--- config.mk ---
export PLATFORM = ihp-sg13g2
export DESIGN_NAME = mux_30_to_1_5bits_serializer
export DESIGN_NICKNAME = d
export VERILOG_FILES = /design/src/rtl/mux_30_to_1_5bits_serializer.sv
export SDC_FILE = /design/constraint.sdc
export NUM_CORES = 1
export LEC_CHECK = 0
export ABC_CLOCK_PERIOD_IN_PS = 1500
export BUFFER_PORTS_ARGS = -buffer_cell sg13g2_buf_4
export CAP_MARGIN = 20
export CORE_MARGIN = 25
export CORE_UTILIZATION = 55
export CTS_BUF_LIST = sg13g2_buf_16
export DETAILED_ROUTE_END_ITERATION = 10
export GPL_ROUTABILITY_DRIVEN = 0
export PLACE_DENSITY = 0.81
export SKIP_LAST_GASP = 1
export SYNTH_ARGS = -nofsm -noshare
export SYNTH_HDL_FRONTEND = slang
export SYNTH_SLANG_ARGS = --single-unit
--- constraint.sdc ---
create_clock -name clk -period 1.5 [get_ports clk]
set_input_delay 0.075 -clock clk [delete_from_list [all_inputs] [get_ports clk]]
set_output_delay 0.075 -clock clk [all_outputs]
set_load 0.01 [all_outputs]
--- src/rtl/mux_30_to_1_5bits_serializer.sv ---
// mux_30_to_1_5bits_serializer: snapshots 30 channel words on start and streams them out over valid/ready, channel 1 first
// Ports: clk, reset (sync, active-high), start (capture request), din_1..din_30 (channel words),
//        dout/sel (streamed word and its channel index), out_valid/out_ready (handshake),
//        busy (capture until last transfer), done (pulse after last transfer)
module mux_30_to_1_5bits_serializer #(
  parameter int DATA_WIDTH = 5,
  parameter int NUM_CH = 30,
  parameter int SEL_WIDTH = 5
) (
  input  logic                  clk,
  input  logic                  reset,
  input  logic                  start,
  input  logic [DATA_WIDTH-1:0] din_1,
  input  logic [DATA_WIDTH-1:0] din_2,
  input  logic [DATA_WIDTH-1:0] din_3,
  input  logic [DATA_WIDTH-1:0] din_4,
  input  logic [DATA_WIDTH-1:0] din_5,
  input  logic [DATA_WIDTH-1:0] din_6,
  input  logic [DATA_WIDTH-1:0] din_7,
  input  logic [DATA_WIDTH-1:0] din_8,
  input  logic [DATA_WIDTH-1:0] din_9,
  input  logic [DATA_WIDTH-1:0] din_10,
  input  logic [DATA_WIDTH-1:0] din_11,
  input  logic [DATA_WIDTH-1:0] din_12,
  input  logic [DATA_WIDTH-1:0] din_13,
  input  logic [DATA_WIDTH-1:0] din_14,
  input  logic [DATA_WIDTH-1:0] din_15,
  input  logic [DATA_WIDTH-1:0] din_16,
  input  logic [DATA_WIDTH-1:0] din_17,
  input  logic [DATA_WIDTH-1:0] din_18,
  input  logic [DATA_WIDTH-1:0] din_19,
  input  logic [DATA_WIDTH-1:0] din_20,
  input  logic [DATA_WIDTH-1:0] din_21,
  input  logic [DATA_WIDTH-1:0] din_22,
  input  logic [DATA_WIDTH-1:0] din_23,
  input  logic [DATA_WIDTH-1:0] din_24,
  input  logic [DATA_WIDTH-1:0] din_25,
  input  logic [DATA_WIDTH-1:0] din_26,
  input  logic [DATA_WIDTH-1:0] din_27,
  input  logic [DATA_WIDTH-1:0] din_28,
  input  logic [DATA_WIDTH-1:0] din_29,
  input  logic [DATA_WIDTH-1:0] din_30,
  output logic [DATA_WIDTH-1:0] dout,
  output logic [SEL_WIDTH-1:0]  sel,
  output logic                  out_valid,
  input  logic                  out_ready,
  output logic                  busy,
  output logic                  done
);
  typedef enum logic [1:0] {IDLE, SEND, FIN} state_t;
  state_t state, state_n;
  logic [DATA_WIDTH-1:0] din [NUM_CH];
  logic [DATA_WIDTH-1:0] mem [NUM_CH];
  logic cap, xfer, last;
  assign din = '{din_1, din_2, din_3, din_4, din_5, din_6, din_7, din_8, din_9, din_10,
                 din_11, din_12, din_13, din_14, din_15, din_16, din_17, din_18, din_19, din_20,
                 din_21, din_22, din_23, din_24, din_25, din_26, din_27, din_28, din_29, din_30};
  always_comb begin
    cap = (state == IDLE) && start;
    xfer = (state == SEND) && out_ready;
    last = sel == SEL_WIDTH'(NUM_CH - 1);
    state_n = state == IDLE ? (start ? SEND : IDLE) :
              state == SEND ? (xfer && last ? FIN : SEND) : IDLE;
  end
  always_ff @(posedge clk) begin
    if (reset) begin
      state <= IDLE;
      sel <= '0;
      dout <= '0;
    end else begin
      state <= state_n;
      if (cap) begin
        sel <= '0;
        dout <= din[0];
      end else if (xfer && !last) begin
        sel <= sel + 1'b1;
        dout <= mem[sel + 1'b1];
      end
    end
  end
  always_ff @(posedge clk) if (cap) mem <= din;
  assign out_valid = state == SEND;
  assign busy = state == SEND;
  assign done = state == FIN;
endmodule

==> results of run 1 <==
-- path summary, 6_finish.rpt --
check	start	to	slack, ns
max	sel[1]	dout[4]	0.05
max reg2reg	sel[1]	dout[4]	0.05
min	start	mem[144]	0.22
min reg2reg	mem[62]	mem[62]	0.31
-- sequential cells by signal (all words and copies together), names as in the netlist --
register  cells
state         2
mem         150
dout          5
sel           5
-- layer usage --
metal	GRT usage (%)	routed length, um	up-vias
Metal5	0	9	-
Metal4	0.6776	1840	2
Metal3	15.31	14670	226
Metal2	32.33	22540	3186
Metal1	-	-	3156
-- area by class of cell --
type,instances,area [um2],area share (%)
Multi-Input combinational cell,335,5590,24.80
Clock inverter,2,10.89,0.04829
Clock buffer,49,2223,9.859
Tie cell,162,1176,5.215
Timing Repair Buffer,393,5574,24.72
Inverter,5,29.03,0.1288
Sequential cell,162,7942,35.23
-- worst max-delay path: stages (launching register included) --
cell and delay (ns):
dfrbpq_2 0.22, nand3_1 0.18, xor2_1 0.21, buf_2 0.20
a221oi_1 0.12, nor4_1 0.19, a221oi_1 0.08, a21oi_1 0.12
-- report_power, final --
part | switching (mW) | total (mW) | internal, mW
Combinational | 0.487 | 1.47 | 0.980
Sequential | 0.282 | 6.81 | 6.53
Clock | 1.78 | 6.51 | 4.73
-- per-stage QoR --
step	instance area [um2]	setup WS (ns)	total power, mW	utilization [%]
floorplan	15350	0.2545	7.449	-
global placement	17700	0.07179	7.876	69.77
detailed placement	17710	0.03016	7.928	69.80
CTS	22410	0.01675	14.62	88.32
global route	22540	-0.01652	15.12	88.84
finish	22540	0.04714	14.79	88.84
-- cells in the final DEF, fill, tap and decap left out, drive strengths merged, types with 6 or more instances in the layout --
master / netlist / final
dlygate4sd3: 0 / 152
nand2: 7 / 7
dfrbpq: 162 / 162
a221oi: 10 / 10
mux2: 161 / 161
tiehi: 1 / 162
buf: 42 / 290
nor2b: 11 / 11
nor3: 12 / 12
a21o: 6 / 6
nand2b: 6 / 6
nand3: 10 / 10
o21ai: 13 / 13
inv: 5 / 7
a21oi: 16 / 16
mux4: 33 / 33
nor2: 14 / 14
a22oi: 8 / 8
or2: 10 / 10
-- cells by family after synthesis --
family,after synthesis
mux,194
flops,162
simple gates,82
compound gates,53
buf+inv,47
xor+xnor,6
other cells,1
-- what timing repair did --
action                                 4_1_cts  5_1_grt
gates resized for setup                      0       20
setup endpoints to repair                    0       32
hold buffers                               151        1
setup buffers                                0        6
endpoints found under the hold margin      154        1
==> results.toml, run 1 <==
[run_status]
status = "finished with violations"
violations = "max-fanout violations"

[critical_path]
rr_worst_depth = 7
cp-end-kind = "flip-flop"
cp.required_ns = 1.65
setup.worst_path.class = "reg -> reg"
worstPathArrival_ns = 1.60
start_kind = "flip-flop"
path_max_fanout = 7

[min_path]
hold_depth = 5
min_path_type = "in -> reg"

[timing]
drv_slew = 0
fmax_mhz = 688.3
worst_hold_slack_ns = 0.2213
finalCritPeriodShare_pct = 96.86
maxSlewHeadroom_pct = 89.98
hold_viol_final = 0
period_needed_ns = 1.453
tns_ns = 0
rsz0062_at_grt = "yes"
finalSetupViolCount = 0
drv_fanout = 1
skew_ns = 0.007847
worst_pin_slew_ns = 0.2512

[floorplanning]
row_count = 42
fp.dieH_um = 210.6
dieArea_um2 = 44340
coreArea_um2 = 25380
start_util_pct = 55.88
io_pins = 167
n_tap_cell = 0
die_w_um = 210.6

[synthesis]
synth-compound-area-share_pct = 4.067
synth_cells = 545
synth_area_leaders = "dfrbpq_1, mux2_1, mux4_1, buf_16, buf_2"
synthXorXnorAreaFrac_pct = 0.6142
muxShareOfSynthArea_pct = 29.47
netlist_area_um2 = 14180
synth.distinct_cells = 33
synth_top_area_share_pct = 55.97
synth.avg_cell_area_um2 = 26.02
ys_ff_latch = 162
synth_warnings = 1
synthTopCellsByCount = "dfrbpq_1, mux2_1, mux4_1"
synth_top_cell_by_area = "dfrbpq_1"
ys.flop_type = "dfrbpq_1"
seq_area_frac_synth_pct = 55.97
synth_comb_area_leader = "multiplexers"
yosys.area_share.simple_pct = 5.259
synth.most_common_cell = "dfrbpq_1"

[clock_tree]
clock_tree.root_cell = "buf_16"
cts_buffers = 49
cts_htree_levels = 5
clockBufferDepth = 3
clk_pin_slew_ns = 0.02
cts_sinks = 162
cts_tree = "built"
clock_latency_ns = 0.29

[detailed_routing]
wl_um = 39060
post_drt_wl_per_cell_um = 35.25
drc = 0
drt_iter0_drc = 400
vias_per_cell = 5.930
dr.pass1.iters = 4
num_vias = 6570
drtAntennaViolNets = 0

[power_and_ir_drop]
leakagePower_nw = 455.7
powerDensity_nw_per_um2 = 656.0
vdd_drop_max_uv = 7660

[placed_design]
post-dp-hpwl_um = 23940
placedCellCount = 899
port_buffers = 166

[cells_and_area]
drive_gt1_share_pct = 22.92
final_cells = 1108
area_delta_synth_final_pct = 58.99
nFillCells = 633
num_antenna_cells = 0
fin_nets = 1262

[global_routing]
track_usage_pct = 11.58
grt_pass1_vias = 6889
grt_pass1_wl_um = 56940
grt_overflow_total = 0
antenna_found_initial = 0
grt_max_degree = 17

[run]
cap_violations = 0
Power figures use the tool's default switching activity.
==> run 2, diff against run 1 <==
--- a/config.mk
+++ b/config.mk
@@ -5,6 +5,7 @@
 export SDC_FILE = /design/constraint.sdc
 export NUM_CORES = 1
 export LEC_CHECK = 0
+export ABC_AREA = 1
 export ABC_CLOCK_PERIOD_IN_PS = 1500
 export BUFFER_PORTS_ARGS = -buffer_cell sg13g2_buf_4
 export CAP_MARGIN = 20
==> run 2 against run 1 <==
The run still ends with max-fanout violations unresolved. Wire length grew 8.6%. Clock power about the same. Critical path depth increased by 4. Combinational power increased by 7%. Die area about the same. Largest power group unchanged.
==> results.toml, run 2 <==
[critical_path]
rr_worst_depth = 11
r2r_end = "dout[0]"
cp-end-kind = "flip-flop"
cp.required_ns = 1.66
path_max_fanout = 7
cpPeakStageDelay_ns = 0.24
reg2reg_slack_ns = 0.04
path_cells = "nor2_2, buf_4, buf_1, nand2_1, nand2_1, nor2_1, nand2_1, nand3_1, nand3_1, nand3_1, a21oi_1"
r2r_start = "sel[0]"
worstPathArrival_ns = 1.62
start_kind = "flip-flop"
cpMaxStageDelayCell = "dfrbpq_1"
setup.worst_path.class = "reg -> reg"

[cells_and_area]
top_register = "mem"
fin_nets = 1465
final_cell_mix = "buf_4, tiehi, dfrbpq_1, dlygate4sd3_1, mux2_1"
reg.largest.list = "mem (150), dout (5), sel (5)"
layout_commonest_cell = "buf_4"
largest_reg_flops = 150
drive_gt1_share_pct = 21.28
design_area_um2 = 22670
num_antenna_cells = 0
area_delta_synth_final_pct = 59.77

[global_routing]
grt_overflow_total = 0
track_usage_pct = 12.29
grt_pass1_vias = 7613
grt_pass1_wl_um = 60500
antenna_found_initial = 0
grt_max_degree = 17

[synthesis]
synth_top_area_share_pct = 55.93
synth_cells = 748
synthXorXnorAreaFrac_pct = 0.3069
seq_area_frac_synth_pct = 55.93
synth_top_cell_by_area = "dfrbpq_1"
synth.distinct_cells = 23
yosys.area_share.simple_pct = 16.62
ys_ff_latch = 162
netlist_area_um2 = 14190
synth_area_leaders = "dfrbpq_1, mux2_1, nand2_1, nand3_1, nor2_1"
synth.avg_cell_area_um2 = 18.97
synth_warnings = 1
synthTopCellsByCount = "dfrbpq_1, mux2_1, nand2_1"
muxShareOfSynthArea_pct = 16.75
synth_comb_area_leader = "multiplexers"
ys.flop_type = "dfrbpq_1"
synth.most_common_cell = "dfrbpq_1"
synth-compound-area-share_pct = 5.250

[clock_tree]
cts_htree_levels = 5
clk_pin_slew_ns = 0.02
cts_tree = "built"
cts_sinks = 162
clock_latency_ns = 0.29
cts_buffers = 49
clockBufferDepth = 3
clock_tree.root_cell = "buf_16"

[timing]
period_needed_ns = 1.457
worst_hold_slack_ns = 0.03725
hold_viol_final = 0
drv_slew = 0
skew_ns = 0.007292
worst_pin_slew_ns = 0.2717
drv_fanout = 1
fmax_mhz = 686.4
finalSetupViolCount = 0
finalCritPeriodShare_pct = 97.12
tns_ns = 0
maxSlewHeadroom_pct = 89.16

[min_path]
hold_depth = 3
min_path_type = "in -> reg"
hp-start = "din_23[3]"
holdPathEnd = "mem[38]"

[detailed_routing]
dr.pass1.iters = 5
routed.top_layer = "Metal5"
post_drt_wl_per_cell_um = 32.35
dr_wl_metal4_um = 3003
drc = 0
wl_um = 42420
wl_metal3_um = 16090
vias_per_cell = 5.800
metal2_length_um = 23300
num_vias = 7604
drtAntennaViolNets = 0
drt_iter0_drc = 596

[power_and_ir_drop]
powerDensity_nw_per_um2 = 656.3
vdd_drop_max_uv = 8184
leakagePower_nw = 448.1

[floorplanning]
row_count = 42
coreArea_um2 = 25380
io_pins = 167
die_w_um = 210.6
fp.dieH_um = 210.6
dieArea_um2 = 44360
start_util_pct = 55.92
n_tap_cell = 0

[run]
cap_violations = 0

[placed_design]
place_area_um2 = 17890
post-dp-hpwl_um = 25060
port_buffers = 166

[run_status]
violations = "max-fanout violations"
status = "finished with violations"
==> run 2: cell types whose count changed after synthesis, sizes merged, moves of 10 or more <==
cell,change
a21oi,+29
a221oi,-10
a22oi,+13
inv,+27
mux2,-30
mux4,-33
nand2,+135
nand3,+54
nor2,+60
or2,-10
==> run 2: critical path, delay by kind of cell, from the launching register on <==
kind	cells	cell delay [ns]
AOI/OAI and AO/OA	1	0.07
buffers and inverters	2	0.30
DFF	1	0.24
and+or+nand+nor	8	0.71
==> run 2: where the power goes <==
group / internal [mW] / total [mW] / switching (mW)
Sequential: 6.51 / 6.77 / 0.259
Clock: 4.73 / 6.53 / 1.80
Combinational: 0.922 / 1.58 / 0.655
==> run 2: cell type report <==
type / instances / area, um2
clock buffers: 49 / 2223
flip-flops and latches: 162 / 7938
inverters: 32 / 190.5
multi-input cells: 505 / 5536
fillers: 639 / 2703
clock inverters: 2 / 10.89
tie cells: 162 / 1176
repair buffers: 399 / 5599
==> run 2: how the worst max path moves through the flow <==
stage / slack, ns / cells after the start / to / start
after floorplan: 0.27 / 11 / dout[2] / sel[1]
after global placement: 0.09 / 11 / dout[0] / sel[1]
after detailed placement: 0.03 / 11 / dout[0] / sel[1]
after CTS: 0.02 / 11 / dout[0] / sel[1]
after global routing: -0.06 / 13 / dout[4] / sel[0]
final: 0.04 / 11 / dout[0] / sel[0]
==> run 2: cell families after synthesis <==
logic type             count (synthesis)
other                                  1
flip-flops                           162
buffers and inverters                 80
AO/OA/AOI/OAI                         78
AND/OR/NAND/NOR                      293
XOR/XNOR                               3
multiplexers                         131
==> run 2: layer usage <==
| metal | track usage, % | vias up |
|---|---|---|
| Metal1 | - | 3624 |
| Metal2 | 33.68 | 3584 |
| Metal3 | 16.64 | 392 |
| Metal4 | 0.8249 | 4 |
| Metal5 | 0 | - |
==> run 2: what timing repair did <==
| item | 4_1_cts | 5_1_grt |
|---|---|---|
| gates cloned | 0 | 0 |
| setup buffers | 0 | 6 |
| hold buffers | 150 | 0 |
| pin swaps | 0 | 4 |
| gates resized for setup | 2 | 16 |
| endpoints found under the setup margin | 2 | 7 |
| endpoints found under the hold margin | 156 | 0 |
==> run 2: per-stage QoR <==
stage          util [%]  instances  worst slack, ns  power (mW)
2_1_floorplan         -        909           0.2657       7.443
3_5_place_dp      70.49       1104          0.03046       7.965
4_1_cts           88.96       1305          0.01858       14.68
5_1_grt           89.35       1311         -0.06274       15.20
6_report          89.35       1311          0.04322       14.88
3_3_place_gp      70.49       1104          0.08693       7.932
